[config.mk]
export PLATFORM = ihp-sg13g2
export DESIGN_NAME = mc_controller
export DESIGN_NICKNAME = d
export VERILOG_FILES = /design/src/rtl/arm_ctrl_pkg.sv /design/src/rtl/cond_logic.sv /design/src/rtl/mc_controller.sv
export SDC_FILE = /design/constraint.sdc
export NUM_CORES = 1
export LEC_CHECK = 0
export ABC_AREA = 1
export BUFFER_PORTS_ARGS = -buffer_cell sg13g2_buf_2
export CAP_MARGIN = 20
export CORE_AREA = 18 18 81 84
export CTS_CLUSTER_SIZE = 8
export DETAILED_ROUTE_END_ITERATION = 16
export DIE_AREA = 0 0 99 102
export GPL_ROUTABILITY_DRIVEN = 0
export GPL_TIMING_DRIVEN = 0
export HOLD_SLACK_MARGIN = 0.12
export REMOVE_ABC_BUFFERS = 1
export SETUP_SLACK_MARGIN = 0.3
export SYNTH_ARGS = -nofsm -noshare
export SYNTH_HDL_FRONTEND = slang
export SYNTH_HIERARCHICAL = 1
export SYNTH_SLANG_ARGS = --single-unit
[constraint.sdc]
create_clock -name clk -period 1.73 [get_ports clk]
set_clock_uncertainty 0.15 [all_clocks]
set_input_delay 0 -clock clk [delete_from_list [all_inputs] [get_ports clk]]
set_output_delay 0 -clock clk [all_outputs]
set_load 0.02 [all_outputs]
[src/rtl/arm_ctrl_pkg.sv]
// Shared encodings for the multicycle ARM-subset control unit: FSM states,
// instruction field codes, ALU control values and the condition-code evaluator.
package arm_ctrl_pkg;

  typedef enum logic [3:0] {
    S_FETCH    = 4'd0,
    S_DECODE   = 4'd1,
    S_MEMADR   = 4'd2,
    S_MEMREAD  = 4'd3,
    S_MEMWB    = 4'd4,
    S_MEMWRITE = 4'd5,
    S_EXECUTER = 4'd6,
    S_EXECUTEI = 4'd7,
    S_ALUWB    = 4'd8,
    S_BRANCH   = 4'd9,
    S_UNKNOWN  = 4'd10
  } state_e;

  localparam logic [1:0] OP_DP  = 2'b00;
  localparam logic [1:0] OP_MEM = 2'b01;
  localparam logic [1:0] OP_BR  = 2'b10;

  localparam logic [3:0] CMD_AND = 4'b0000;
  localparam logic [3:0] CMD_SUB = 4'b0010;
  localparam logic [3:0] CMD_ADD = 4'b0100;
  localparam logic [3:0] CMD_CMP = 4'b1010;
  localparam logic [3:0] CMD_ORR = 4'b1100;

  localparam logic [3:0] COND_EQ = 4'b0000;
  localparam logic [3:0] COND_NE = 4'b0001;
  localparam logic [3:0] COND_CS = 4'b0010;
  localparam logic [3:0] COND_CC = 4'b0011;
  localparam logic [3:0] COND_MI = 4'b0100;
  localparam logic [3:0] COND_PL = 4'b0101;
  localparam logic [3:0] COND_VS = 4'b0110;
  localparam logic [3:0] COND_VC = 4'b0111;
  localparam logic [3:0] COND_HI = 4'b1000;
  localparam logic [3:0] COND_LS = 4'b1001;
  localparam logic [3:0] COND_GE = 4'b1010;
  localparam logic [3:0] COND_LT = 4'b1011;
  localparam logic [3:0] COND_GT = 4'b1100;
  localparam logic [3:0] COND_LE = 4'b1101;
  localparam logic [3:0] COND_AL = 4'b1110;

  localparam logic [1:0] ALU_ADD = 2'b00;
  localparam logic [1:0] ALU_SUB = 2'b01;
  localparam logic [1:0] ALU_AND = 2'b10;
  localparam logic [1:0] ALU_ORR = 2'b11;

  // nzcv ordered {N,Z,C,V}; the reserved 1111 condition never executes.
  function automatic logic cond_eval(input logic [3:0] cond, input logic [3:0] nzcv);
    logic n, z, c, v;
    logic res;
    {n, z, c, v} = nzcv;
    case (cond)
      COND_EQ: res = z;
      COND_NE: res = ~z;
      COND_CS: res = c;
      COND_CC: res = ~c;
      COND_MI: res = n;
      COND_PL: res = ~n;
      COND_VS: res = v;
      COND_VC: res = ~v;
      COND_HI: res = c & ~z;
      COND_LS: res = ~c | z;
      COND_GE: res = (n == v);
      COND_LT: res = (n != v);
      COND_GT: res = ~z & (n == v);
      COND_LE: res = z | (n != v);
      COND_AL: res = 1'b1;
      default: res = 1'b0;
    endcase
    return res;
  endfunction

endpackage

[src/rtl/cond_logic.sv]
// NZCV flag register, condition evaluation and gating of every architectural
// write enable (including forcing them low while reset is asserted).
module cond_logic
  import arm_ctrl_pkg::*;
(
  input  logic       clk,
  input  logic       reset,
  input  logic [3:0] cond,
  input  logic [3:0] aluflags,
  input  logic [1:0] flagw,
  input  logic       flag_en,
  input  logic       nextpc,
  input  logic       branch,
  input  logic       regw,
  input  logic       memw,
  input  logic       irw,
  input  logic       rd_is_pc,
  input  logic       nowrite,
  output logic       pcwrite,
  output logic       regwrite,
  output logic       memwrite,
  output logic       irwrite
);

  logic [3:0] flags_q, flags_d;
  logic       condex;
  logic       pcs;

  assign condex = cond_eval(cond, flags_q);

  // Flags only move at the end of an execute cycle, so condex sees new flags next cycle.
  always_comb begin
    flags_d = flags_q;
    if (flag_en && flagw[1] && condex) flags_d[3:2] = aluflags[3:2];
    if (flag_en && flagw[0] && condex) flags_d[1:0] = aluflags[1:0];
  end

  always_ff @(posedge clk or posedge reset) begin
    if (reset) flags_q <= 4'b0000;
    else       flags_q <= flags_d;
  end

  assign pcs      = (rd_is_pc & regw) | branch;
  assign pcwrite  = ~reset & (nextpc | (pcs & condex));
  assign regwrite = ~reset & regw & condex & ~nowrite;
  assign memwrite = ~reset & memw & condex;
  assign irwrite  = ~reset & irw;

endmodule

[src/rtl/mc_controller.sv]
// Multicycle ARM-subset control unit: main FSM with Moore control outputs and
// the ALU command decoder; flags and write gating live in cond_logic.
module mc_controller
  import arm_ctrl_pkg::*;
(
  input  logic        clk,
  input  logic        reset,
  input  logic [19:0] instr,
  input  logic [3:0]  aluflags,
  output logic        pcwrite,
  output logic        memwrite,
  output logic        regwrite,
  output logic        irwrite,
  output logic        adrsrc,
  output logic        alusrca,
  output logic [1:0]  alusrcb,
  output logic [1:0]  resultsrc,
  output logic [1:0]  alucontrol,
  output logic [1:0]  immsrc,
  output logic [1:0]  regsrc
);

  logic [3:0] cond;
  logic [1:0] op;
  logic [5:0] funct;
  logic [3:0] rd;
  logic [3:0] cmd;
  logic       unused_rn;

  assign cond      = instr[19:16];
  assign op        = instr[15:14];
  assign funct     = instr[13:8];
  assign rd        = instr[3:0];
  assign cmd       = funct[4:1];
  assign unused_rn = ^instr[7:4];

  state_e state_q, state_d;

  always_ff @(posedge clk or posedge reset) begin
    if (reset) state_q <= S_FETCH;
    else       state_q <= state_d;
  end

  always_comb begin
    state_d = S_FETCH;
    case (state_q)
      S_FETCH:    state_d = S_DECODE;
      S_DECODE: begin
        case (op)
          OP_MEM:  state_d = S_MEMADR;
          OP_DP:   state_d = funct[5] ? S_EXECUTEI : S_EXECUTER;
          OP_BR:   state_d = S_BRANCH;
          default: state_d = S_UNKNOWN;
        endcase
      end
      S_MEMADR:   state_d = funct[0] ? S_MEMREAD : S_MEMWRITE;
      S_MEMREAD:  state_d = S_MEMWB;
      S_EXECUTER: state_d = S_ALUWB;
      S_EXECUTEI: state_d = S_ALUWB;
      default:    state_d = S_FETCH;
    endcase
  end

  logic nextpc, branch, regw, memw, irw, aluop;

  always_comb begin
    nextpc    = 1'b0;
    branch    = 1'b0;
    regw      = 1'b0;
    memw      = 1'b0;
    irw       = 1'b0;
    aluop     = 1'b0;
    adrsrc    = 1'b0;
    alusrca   = 1'b0;
    alusrcb   = 2'b00;
    resultsrc = 2'b00;
    case (state_q)
      S_FETCH: begin
        alusrca   = 1'b1;
        alusrcb   = 2'b10;
        resultsrc = 2'b10;
        irw       = 1'b1;
        nextpc    = 1'b1;
      end
      S_DECODE: begin
        alusrca   = 1'b1;
        alusrcb   = 2'b10;
        resultsrc = 2'b10;
      end
      S_MEMADR:   alusrcb = 2'b01;
      S_MEMREAD:  adrsrc  = 1'b1;
      S_MEMWB: begin
        resultsrc = 2'b01;
        regw      = 1'b1;
      end
      S_MEMWRITE: begin
        adrsrc = 1'b1;
        memw   = 1'b1;
      end
      S_EXECUTER: aluop = 1'b1;
      S_EXECUTEI: begin
        alusrcb = 2'b01;
        aluop   = 1'b1;
      end
      S_ALUWB:    regw = 1'b1;
      S_BRANCH: begin
        alusrcb   = 2'b01;
        resultsrc = 2'b10;
        branch    = 1'b1;
      end
      default: ;
    endcase
  end

  logic [1:0] flagw;
  logic       nowrite;

  always_comb begin
    alucontrol = ALU_ADD;
    flagw      = 2'b00;
    if (aluop) begin
      case (cmd)
        CMD_ADD: alucontrol = ALU_ADD;
        CMD_SUB: alucontrol = ALU_SUB;
        CMD_AND: alucontrol = ALU_AND;
        CMD_ORR: alucontrol = ALU_ORR;
        CMD_CMP: alucontrol = ALU_SUB;
        default: alucontrol = ALU_ADD;
      endcase
      flagw[1] = funct[0];
      flagw[0] = funct[0] & ((cmd == CMD_ADD) | (cmd == CMD_SUB) | (cmd == CMD_CMP));
    end
  end

  // Decoded for the whole instruction so CMP still suppresses the ALUWB write.
  assign nowrite = (op == OP_DP) && (cmd == CMD_CMP);

  assign immsrc = op;
  assign regsrc = {op == OP_MEM, op == OP_BR};

  cond_logic u_cond (
    .clk      (clk),
    .reset    (reset),
    .cond     (cond),
    .aluflags (aluflags),
    .flagw    (flagw),
    .flag_en  ((state_q == S_EXECUTER) || (state_q == S_EXECUTEI)),
    .nextpc   (nextpc),
    .branch   (branch),
    .regw     (regw),
    .memw     (memw),
    .irw      (irw),
    .rd_is_pc (rd == 4'b1111),
    .nowrite  (nowrite),
    .pcwrite  (pcwrite),
    .regwrite (regwrite),
    .memwrite (memwrite),
    .irwrite  (irwrite)
  );

endmodule

# After elaboration in Yosys (flattened, before gate mapping)
# Index checks and enable logic that the tools add are counted.
[word_totals] elab_cells=93 in_bits=26 out_inout_bits=16 register_bits=8
[op_classes] eq_ne=32 bitwise=24 reduce_logical=17 muxes=17
[op_table] cell="== test 4 bit, second input constant" count=12
[op_table] cell="== test 4 x 3 -> 1 bit, second input constant" count=9
[op_table] cell="== test 4 x 2 -> 1 bit, second input constant" count=5
[op_table] cell="one-hot mux 4 bit (5 select lines)" count=1
[op_table] cell="one-hot mux 1 bit (15 select lines)" count=1
[op_table] cell="AND 1 bit" count=12
[op_table] cell="zero test 4 bit" count=3
[op_table] cell="one-hot mux 4 bit (3 select lines)" count=1
[op_table] cell="OR reduction 2 bit" count=5
[op_table] cell="== test 4 x 1 -> 1 bit, second input constant" count=2
[op_table] cell="two-way mux 1 bit" count=8
[op_table] cell="one-hot mux 2 bit (2 select lines)" count=2
[op_table] cell="inverter 1 bit" count=6
[op_table] cell="OR 1 bit" count=6
[op_table] cell="one-hot mux 2 bit (3 select lines)" count=1
[op_table] cell="OR reduction 3 bit" count=2
[op_table] cell="logical AND 1 bit" count=5
[op_table] cell="two-way mux 2 bit" count=2
[op_table] cell="two-way mux 3 bit" count=1
[op_table] cell="== test 2 x 1 -> 1 bit, second input constant" count=1
[op_table] cell="== test 2 bit, second input constant" count=1
[op_table] cell="zero test 2 bit" count=1
[op_table] cell="== test 1 bit" count=1
[op_table] cell="logical OR 1 bit" count=1
[op_table] cell="inequality test 1 bit" count=1

# Depth between registers and ports, before layout
# Gate-level depths: netlist of the first run.
[depth] word_depth=8 mapped_depth=12 mapped_depth_nobuf=12

# Hierarchy
# The synthesis of the first run kept the hierarchy.
[modules_own_cells] mod="mc_controller" cells_each=71 instances=1 area_per_inst_um2=747.5 seq_area_each_um2=196.0
[modules_own_cells] mod="cond_logic" cells_each=65 instances=1 area_per_inst_um2=729.4 seq_area_each_um2=196.0

# Worst setup path after synthesis of the first run
# OpenSTA, ideal clock, no wires.
[synth_timing] kind="reg2out" from="register u_cond.flags_q[3]" to="output regwrite" n_path_buf=0 slack_ns=0.658 required_time_ns=1.580 stages_incl_launch_ff=10 arrival_time_ns=0.922 path_cell_list="dfrbpq_1 -> xor2_1 -> nand2_2 -> nand2_2 -> nand2_2 -> nand3_1 -> nand2_2 -> nand2_2 -> nand2_2 -> nor3_1"
[synth_via] elab_chain_cells=5 elab_cells_between_ends=8 classes_between="2 x eq/ne; 1 x mux; 5 x bitwise"
[synth_rtl] item="start, declared" line="cond_logic.sv:25" rtl="logic [3:0] flags_q, flags_d;"
[synth_rtl] item="start signal, assigned" line="cond_logic.sv:40" rtl="else flags_q <= flags_d;"
[synth_rtl] item="inequality test 1 bit / == test 1 bit (equally long branches)"
[synth_rtl] item="OR 1 bit / AND 1 bit (equally long branches)" line="arm_ctrl_pkg.sv:69, arm_ctrl_pkg.sv:68"
[synth_rtl] item="one-hot mux 1 bit (15 select lines) (*)" line="arm_ctrl_pkg.sv:55" rtl="case (cond)"
[synth_rtl] item="AND 1 bit (*) (2 in series)" line="cond_logic.sv:45" rtl="assign regwrite = ~reset & regw & condex & ~nowrite;"
[synth_rtl] item="end, declared" line="mc_controller.sv:12" rtl="output logic regwrite,"
# Every way passes the cells marked *; elsewhere a longest branch is shown, timed or not.

# Final worst setup path of the first run
[layout_timing] from="input instr[10]" to="output alucontrol[0]"
[layout_via] elab_chain_cells=4 elab_cells_between_ends=7 classes_between="3 x eq/ne; 2 x mux; 2 x reduce/logical"
[layout_rtl] item="start, declared" line="mc_controller.sv:8" rtl="input logic [19:0] instr,"
[layout_rtl] item="== test 4 x 2 -> 1 bit / == test 4 bit (equally long branches)" line="mc_controller.sv:122" rtl="case (cmd)"
[layout_rtl] item="OR reduction 2 bit (no line)"
[layout_rtl] item="one-hot mux 2 bit (3 select lines) (*)" line="mc_controller.sv:122"
[layout_rtl] item="two-way mux 2 bit (*)" line="mc_controller.sv:121" rtl="if (aluop) begin"
[layout_rtl] item="end, declared" line="mc_controller.sv:18" rtl="output logic [1:0] alucontrol,"
# Marked as above.

==> results of run 1 <==
## repair_timing
action                                  in CTS  in global routing
hold buffers                                16                  0
endpoints found under the setup margin       0                  4
endpoints found under the hold margin       21                  0
resized for setup                            0                  3
## layout make-up
type,count,area share
Multi-Input combinational cell,98,0.4298
Timing Repair Buffer,54,0.2886
Sequential cell,8,0.1889
Inverter,27,0.07972
Clock buffer,3,0.01300
## sequential cells by signal, indices dropped and copies added, names as in the netlist
signal          count
state_q             4
u_cond/flags_q      4
## logic make-up after synthesis
logic type | Yosys count | synth area share
compound gates | 12 | 0.08108
simple gates | 85 | 0.5160
xor+xnor | 1 | 0.009828
flops | 8 | 0.2654
buf+inv | 30 | 0.1278
## worst min-delay path by stage
stage,from,endpoint,slack [ns],cells after the start
floorplan,instr[14],immsrc[0],-0.15,0
finish,instr[19],u_cond/flags_q[0],0.12,7
CTS,instr[19],u_cond/flags_q[0],0.12,7
detailed placement,instr[14],immsrc[0],0.02,2
global placement,instr[14],immsrc[0],0.02,2
global route,instr[19],u_cond/flags_q[2],0.16,7
## Yosys cell counts, drive strengths merged
cell / number / area share
nor2b: 4 / 0.025
nor4: 1 / 0.0074
nor3: 2 / 0.017
nand2: 44 / 0.25
inv: 27 / 0.11
nand2b: 2 / 0.012
o21ai: 6 / 0.037
dfrbpq: 8 / 0.27
and4: 1 / 0.0098
nand3b: 1 / 0.0086
nand3: 13 / 0.080
xor2: 1 / 0.0098
nand4: 4 / 0.029
buf: 3 / 0.015
nor2: 13 / 0.076
a21oi: 6 / 0.044
## report_power, final
part           switching (mW)  internal, mW
clock network          0.0413        0.0343
logic                   0.257         0.180
registers              0.0275         0.306
## critical path: stages
cell and delay (ns):
dlygate4sd3_1 0.36, buf_2 0.08, nor2_2 0.08, nand3_1 0.08, dlygate4sd3_1 0.40, a21oi_1 0.08
buf_2 0.12
## per-layer routing
metal | vias up | share of wire | track usage
Metal4 | 0 | 0.017 | 0
Metal2 | 424 | 0.59 | 0.1476
Metal5 | - | 0 | 0
Metal3 | 17 | 0.39 | 0.07395
Metal1 | 537 | - | -
==> key figures, run 1 <==
Power and ir drop
  – Pleak: 130.9 nW
  – Power Total: 0.8461 mW
  – PwrDens: 404.1 nW/µm²
  – Peak VDD IR: 0.007354 V

Placement
  – Pre-CTS setup slack: about 0.47 ns
  – Placed Area: 1798 µm²
  – Placed insts: 171
  – I/O Buffers: 37
  – Hpwl dp: 2939 µm

Floorplanning
  – Chip Width: 99 µm
  – IO Count: 42
  – Placement Rows: 17
  – Core area: between 4000 and 5000 µm²
  – Initial core utilization: 0.3683
  – Die height: 102 µm
  – Die area: 10100 µm²
  – Well Taps: 0

CTS
  – Post-CTS setup buffers: 0
  – H-tree depth: 1
  – Sink Count: 8
  – Max Buffers Root-to-Sink: 2
  – Insertion delay to the later sink of the worst-skew pair: 0.15 ns
  – CTS Root Cell: buf_2
  – Total CTS buffers: 3
  – Reg clk slew, reported paths: 0.05 ns
  – CTS tree: done

Worst setup path
  – Crit path kind: primary input to output port
  – Register-to-Register Setup Slack: 0.45 ns
  – RR Startpoint: state_q[3]
  – CP required: roughly 1.6 ns
  – FF-to-FF End: u_cond/flags_q[0]
  – Critical path capture point: alucontrol[0]
  – Depth of the worst register-to-register path: 9
  – Setup crit end kind: output port
  – CP Launch Type: primary input
  – Worst setup startpoint: instr[10]
  – Crit path max fanout: 3
  – WP data arrival: 1.21 ns

Layout
  – Finished Layout Cells: 190
  – Share of layout cells above drive strength 1: 0.3895
  – Multi-input gate area: 899.9 µm²
  – Area Growth Syn to Fin: 41.77%
  – Most frequent cells in the layout: buf_2, nand2_1, inv_1, dlygate4sd3_1, nand2_2
  – Seq. cell area: between 300 and 400 µm²
  – Ant. Diodes: 0
  – Most common cell after layout, fill and taps aside: buf_2
  – Filler cells: 251
  – Design area: approximately 2100 µm²
  – Final #Nets: 218
  – Fin util: 0.5222

Routing
  – Metal3 WL: between 1000 and 1500 µm
  – DR WL/cell: 19.66 µm
  – Drt pass-1 iters: 4
  – Final ANT Viol Nets: 0
  – WL Metal2: 2209 µm
  – Wire length on Metal4: 62 µm
  – Total number of vias: 978
  – Vias per cell: 5.147
  – Iter 0 DRT Violations: 74
  – DRC Markers: 0
  – Drt total wl: 3735 µm

STA
  – Max-fanout violation count: 0
  – Final Max Slew Viols: 0
  – Setup ws final: between 0.3 and 0.4 ns
  – Fmax: 732.8 MHz
  – Setup_tns: 0 ns
  – Fin crit share: 0.7888
  – Hold WS: 0.1230 ns
  – Fin. Hold Viols: 0
  – Headroom to the max-slew limit: 0.9286
  – Worst-margin pin slew: 0.1790 ns
  – RSZ-0062 raised after global routing: true
  – Clock period minus worst slack: 1.365 ns
  – Final setup vio count: 0

Flow run
  – Maxcap violations: 0

Synthesis
  – Mean Syn Cell Area: 10.86 µm²
  – Register area share after synthesis: 0.2654
  – Register bit total from synthesis: 8
  – Unique cell type count in the Yosys netlist: 22
  – Cell count after synthesis: between 100 and 150
  – Syn Std Cell Area: approximately 1500 µm²
  – YS warnings: 4

Global routing
  – GR Overflow Total: 0
  – Initial antenna violation count: 0
  – First-pass GRT wire length: approximately 6000 µm
  – Tot GR Track Use: 0.05350
  – Vias in the first global route: roughly 1000
  – Largest net degree at the start of global routing: 9

Outcome
  – Status: complete, no violations

Hold path
  – Worst hold path class: primary input to flip-flop
Note: power is estimated with default switching activity, not from simulation.
==> inputs of run 2 (changes only) <==
- PLACE_DENSITY: not set -> 0.67
- clock period: 1.73 -> 1.2 ns (I/O delays scaled with it)
==> key figures, run 2 (synthesized netlist as in run 1, its figures left out) <==
Worst setup path
  – CP cell instances: xor2_1 -> nand2_2 -> nand2_2 -> nand2_2 -> nand3_1 -> nand2_2 -> nand2_2 -> buf_4 -> buf_8 -> nand3_1 -> nand2_1 -> nand2_1
  – Critical path's slowest cell: dfrbpq_2
  – Crit-path max cell delay: 0.22 ns
  – Crit path max fanout: 5
  – CP required: 1.09 ns
  – Crit path top cell by count: nand2_2
  – Setup crit end kind: flip-flop
  – WP data arrival: 1.17 ns
  – Crit path kind: flip-flop to flip-flop
  – CP Launch Type: flip-flop
  – Top Family by Delay on Critical Path: simple AND/OR/NAND/NOR gates
  – CP bufs+invs: 2

CTS
  – CTS tree: done
  – Total CTS buffers: 3
  – Sink Count: 8
  – H-tree depth: 1
  – Max Buffers Root-to-Sink: 2
  – Hold buffer count at CTS: 11
  – Reg clk slew, reported paths: roughly 0.05 ns
  – CTS Root Cell: buf_2
  – Insertion delay to the later sink of the worst-skew pair: ~0.15 ns

Power and ir drop
  – Logic pwr share: 0.634
  – Sw Share: 0.3686
  – PwrDens: 677.1 nW/µm²
  – Peak VDD IR: around 0.006 V
  – Pint: 1.028 mW
  – Pleak: around 120 nW
  – Clock power share: 0.064
  – Psw: roughly 0.6 mW
  – Power Total: 1.628 mW
  – Reg power frac: 0.302

Hold path
  – Worst hold path class: primary input to flip-flop

Routing
  – DR WL/cell: 20.11 µm
  – DRC Markers: 0
  – Vias per cell: 5.156
  – Final ANT Viol Nets: 0
  – Drt pass-1 iters: 4
  – Iter 0 DRT Violations: 66
  – Total number of vias: 1088
  – Drt total wl: 4244 µm

Global routing
  – First-pass GRT wire length: about 6600 µm
  – Vias in the first global route: 1093
  – Largest net degree at the start of global routing: 7
  – Tot GR Track Use: 0.05757
  – GR Overflow Total: 0
  – Initial antenna violation count: 0

Layout
  – Finished Layout Cells: 211
  – Filler cells: 218
  – Ant. Diodes: 0
  – Final #Nets: roughly 240
  – Area Growth Syn to Fin: 62.78%
  – Share of layout cells above drive strength 1: 0.4787
  – Largest regs: state_q: 4 flops, u_cond/flags_q: 4 flops
  – Most common cell after layout, fill and taps aside: buf_2
  – Most frequent cells in the layout: buf_2, nand2_1, nand2_2, inv_1, buf_1

Floorplanning
  – Chip Width: about 100 µm
  – Die height: about 100 µm
  – Placement Rows: 17
  – Core area: about 4000 µm²
  – Die area: between 10000 and 15000 µm²
  – Initial core utilization: 0.3683
  – Well Taps: 0
  – IO Count: 42

Outcome
  – Status: complete, but fails checks
  – Failing checks: negative setup slack

Placement
  – Hpwl dp: 3025 µm
  – I/O Buffers: 37
  – Placed insts: 171
  – Pre-CTS setup slack: -0.02673 ns

STA
  – Fin. Hold Viols: 0
  – Final setup vio count: 7
  – Headroom to the max-slew limit: 0.9276
  – Clock period minus worst slack: 1.280 ns
  – Fmax: 781.0 MHz
  – Max-fanout violation count: 0
  – Setup ws final: -0.08046 ns
  – Worst-margin pin slew: 0.1816 ns
  – Final Max Slew Viols: 0
  – Fin crit share: 1.067
  – RSZ-0062 raised after global routing: true

Flow run
  – Maxcap violations: 0
run 2: cell count changes in the layout (fill, tap and decap cells not counted), moves of 4 or more:
cell,delta
nand2_2,+6
dfrbpq_1,-4
buf_1,+14
dfrbpq_2,+4
nand2_1,-6
dlygate4sd3_1,-7
buf_8,+9
run 2: layout make-up:
cell class	instances	area [µm²]	area share
Clock buffer	3	27.22	0.01132
Inverter	27	174.2	0.07245
Multi-Input combinational cell	98	934.4	0.3887
Sequential cell	8	402.8	0.1675
Timing Repair Buffer	75	865.5	0.3600
run 2: repair_timing:
| item | CTS | global route |
|---|---|---|
| cloned | 0 | 0 |
| pin swaps | 6 | 6 |
| setup endpoints to repair | 17 | 20 |
| hold endpoints to repair | 21 | 2 |
| setup buffers | 15 | 11 |
| gates resized for setup | 18 | 22 |
run 2: power by group through the flow:
stage	combinational, mW	clock [mW]	sequential, mW
after floorplan	0.381	0	0.476
after global placement	0.574	0	0.483
after detailed placement	0.585	0	0.485
after CTS	0.736	0.106	0.492
after global routing	1.11	0.116	0.498
final	1.03	0.104	0.491
run 2: worst paths after layout:
kind	end	cells after the start	slack [ns]	start
max	u_cond/flags_q[3]	12	-0.08	u_cond/flags_q[3]
min	u_cond/flags_q[1]	5	0.01	instr[11]
max reg2reg	u_cond/flags_q[3]	12	-0.08	u_cond/flags_q[3]
min reg2reg	u_cond/flags_q[1]	2	0.16	u_cond/flags_q[1]
max in group asynchronous	u_cond/flags_q[1]	3	0.44	reset
min in group asynchronous	state_q[3]	3	0.37	reset
run 2: worst reg2reg max path: stages, from the launching register on:
cell,delay (ns)
dfrbpq_2,0.22
xor2_1,0.13
nand2_2,0.07
nand2_2,0.04
nand2_2,0.04
nand3_1,0.05
nand2_2,0.06
nand2_2,0.06
buf_4,0.10
buf_8,0.07
nand3_1,0.08
nand2_1,0.05
nand2_1,0.05
run 2: through the flow:
| step | util | hold slack, ns | TNS (ns) | area (µm²) |
|---|---|---|---|---|
| global route | 0.5995 | 0.01995 | -1.346 | 2404 |
| detailed placement | 0.4484 | 0.02264 | -0.06960 | 1798 |
| finish | 0.5995 | 0.01106 | -0.4914 | 2404 |
| floorplan | - | -0.1500 | 0 | 1455 |
| global placement | 0.4466 | 0.02175 | 0 | 1791 |
| CTS | 0.5475 | 0.005994 | -0.1409 | 2195 |
run 2: routing by layer:
| layer | vias up | GRT usage | wire length [µm] |
|---|---|---|---|
| Metal1 | 581 | - | - |
| Metal2 | 470 | 0.1566 | 2429 |
| Metal3 | 37 | 0.08138 | 1623 |
| Metal4 | 0 | 0 | 191 |
| Metal5 | - | 0 | 0 |
==> inputs of run 3 (changes only) <==
- PLACE_DENSITY: 0.67 -> not set
- PLACE_DENSITY_LB_ADDON: not set -> 0.2
==> key figures, run 3 (synthesized netlist as in run 1, its figures left out) <==
Outcome
  – Failing checks: negative setup slack
  – Status: complete, but fails checks

Worst setup path
  – CP cell instances: xor2_1 -> nand2_2 -> nand2_2 -> nand2_2 -> nand3_1 -> nand2_2 -> nand2_2 -> nand2_2 -> nor3_1 -> buf_2
  – Crit path max fanout: 5
  – CP bufs+invs: 1
  – Setup crit end kind: output port
  – Top Family by Delay on Critical Path: simple AND/OR/NAND/NOR gates
  – Critical path's slowest cell: dfrbpq_2
  – Crit path top cell by count: nand2_2
  – Crit-path max cell delay: ~0.22 ns
  – CP required: 1.05 ns
  – CP Launch Type: flip-flop
  – Crit path kind: flip-flop to output port
  – WP data arrival: 1.11 ns

STA
  – Fin crit share: 1.046
  – RSZ-0062 raised after global routing: true
  – Fin. Hold Viols: 0
  – Fmax: 796.6 MHz
  – Setup ws final: -0.05538 ns
  – Worst-margin pin slew: 0.1448 ns
  – Max-fanout violation count: 0
  – Setup_tns: -0.2483 ns
  – Clock period minus worst slack: 1.255 ns
  – Headroom to the max-slew limit: 0.9422
  – Final Max Slew Viols: 0
  – Final setup vio count: 7

Routing
  – Iter 0 DRT Violations: between 60 and 70
  – Drt total wl: 4213 µm
  – Vias per cell: 5.153
  – Wire length on Metal4: 153 µm
  – WL Metal2: 2495 µm
  – Highest metal used: Metal4
  – Final ANT Viol Nets: 0
  – DRC Markers: 0
  – Total number of vias: 1077
  – DR WL/cell: 20.16 µm
  – Metal3 WL: 1563 µm
  – Drt pass-1 iters: 4

Power and ir drop
  – Peak VDD IR: 0.005705 V
  – Power Total: 1.580 mW
  – PwrDens: between 600 and 700 nW/µm²
  – Pleak: 118.7 nW

Placement
  – I/O Buffers: 37
  – Hpwl dp: 3005 µm

Floorplanning
  – Well Taps: 0
  – Die height: around 100 µm
  – Die area: between 10000 and 15000 µm²
  – Placement Rows: 17
  – Initial core utilization: 0.3683
  – IO Count: between 40 and 50
  – Chip Width: 99 µm
  – Core area: between 4000 and 5000 µm²

CTS
  – Insertion delay to the later sink of the worst-skew pair: 0.16 ns
  – Reg clk slew, reported paths: 0.05 ns
  – Sink Count: 8
  – CTS Root Cell: buf_2
  – Max Buffers Root-to-Sink: 2
  – CTS tree: done
  – H-tree depth: 1
  – Hold buffer count at CTS: 13
  – Total CTS buffers: 3

Layout
  – Multi-input gate area: approximately 930 µm²
  – Most frequent cells in the layout: buf_2, nand2_1, nand2_2, inv_1, buf_1
  – Seq. cell area: approximately 400 µm²
  – Largest regs: state_q: 4 flops, u_cond/flags_q: 4 flops
  – Share of layout cells above drive strength 1: 0.4641
  – Area Growth Syn to Fin: 61.06%
  – Ant. Diodes: 0
  – Filler cells: 238
  – Most common cell after layout, fill and taps aside: buf_2
  – Final #Nets: roughly 240
  – Fin util: 0.5932

Global routing
  – Vias in the first global route: just over 1000
  – First-pass GRT wire length: 6321 µm
  – Initial antenna violation count: 0
  – Largest net degree at the start of global routing: 9
  – GR Overflow Total: 0
  – Tot GR Track Use: 0.05663

Hold path
  – Worst hold path class: primary input to flip-flop

Flow run
  – Maxcap violations: 0
## run 3: area by class of cell
class	instances	area share
Multi-Input combinational cell	98	0.3928
Timing Repair Buffer	73	0.3539
Sequential cell	8	0.1686
Inverter	27	0.07323
Clock buffer	3	0.01144
## run 3: per-stage QoR
step                      setup WS (ns)  hold WS (ns)  instances  instance area, µm²
after global routing            -0.1649       0.08371        209                2379
after global placement          0.01846       0.02504        170                1791
after CTS                      -0.04504       0.04585        199                2255
after detailed placement       -0.05187       0.02243        171                1798
after floorplan                  0.1280       -0.1500        133                1455
final                          -0.05538       0.05076        209                2379
## run 3: final timing paths
path | from | cells past startpoint | slack (ns) | end
max | u_cond/flags_q[3] | 10 | -0.06 | regwrite
max in group asynchronous | reset | 3 | 0.44 | u_cond/flags_q[2]
min | instr[9] | 6 | 0.05 | u_cond/flags_q[0]
max reg2reg | u_cond/flags_q[3] | 10 | -0.03 | u_cond/flags_q[3]
min reg2reg | u_cond/flags_q[1] | 2 | 0.17 | u_cond/flags_q[1]
min in group asynchronous | reset | 3 | 0.35 | state_q[1]
## run 3: layer usage
metal	vias to the layer above	GRT usage
Metal1	576	-
Metal2	465	0.1570
Metal3	36	0.07618
Metal4	0	0.001881
Metal5	-	0
## run 3: where the power goes
part	total [mW]	switching, mW	internal, mW
Sequential	0.490	0.0416	0.449
Clock	0.106	0.0565	0.0494
Combinational	0.984	0.493	0.490
## run 3: timing repair
action | in CTS | in global routing
gates resized for setup | 23 | 13
endpoints found under the setup margin | 17 | 21
pin swaps | 12 | 13
endpoints found under the hold margin | 21 | 2
setup buffers | 12 | 10
## run 3: tightest hold or removal path: cells and delay by family
| family | cells | cell delay [ns] |
|---|---|---|
| simple gates | 4 | 0.20 |
| compound gates | 1 | 0.07 |
| buf+inv | 1 | 0.06 |
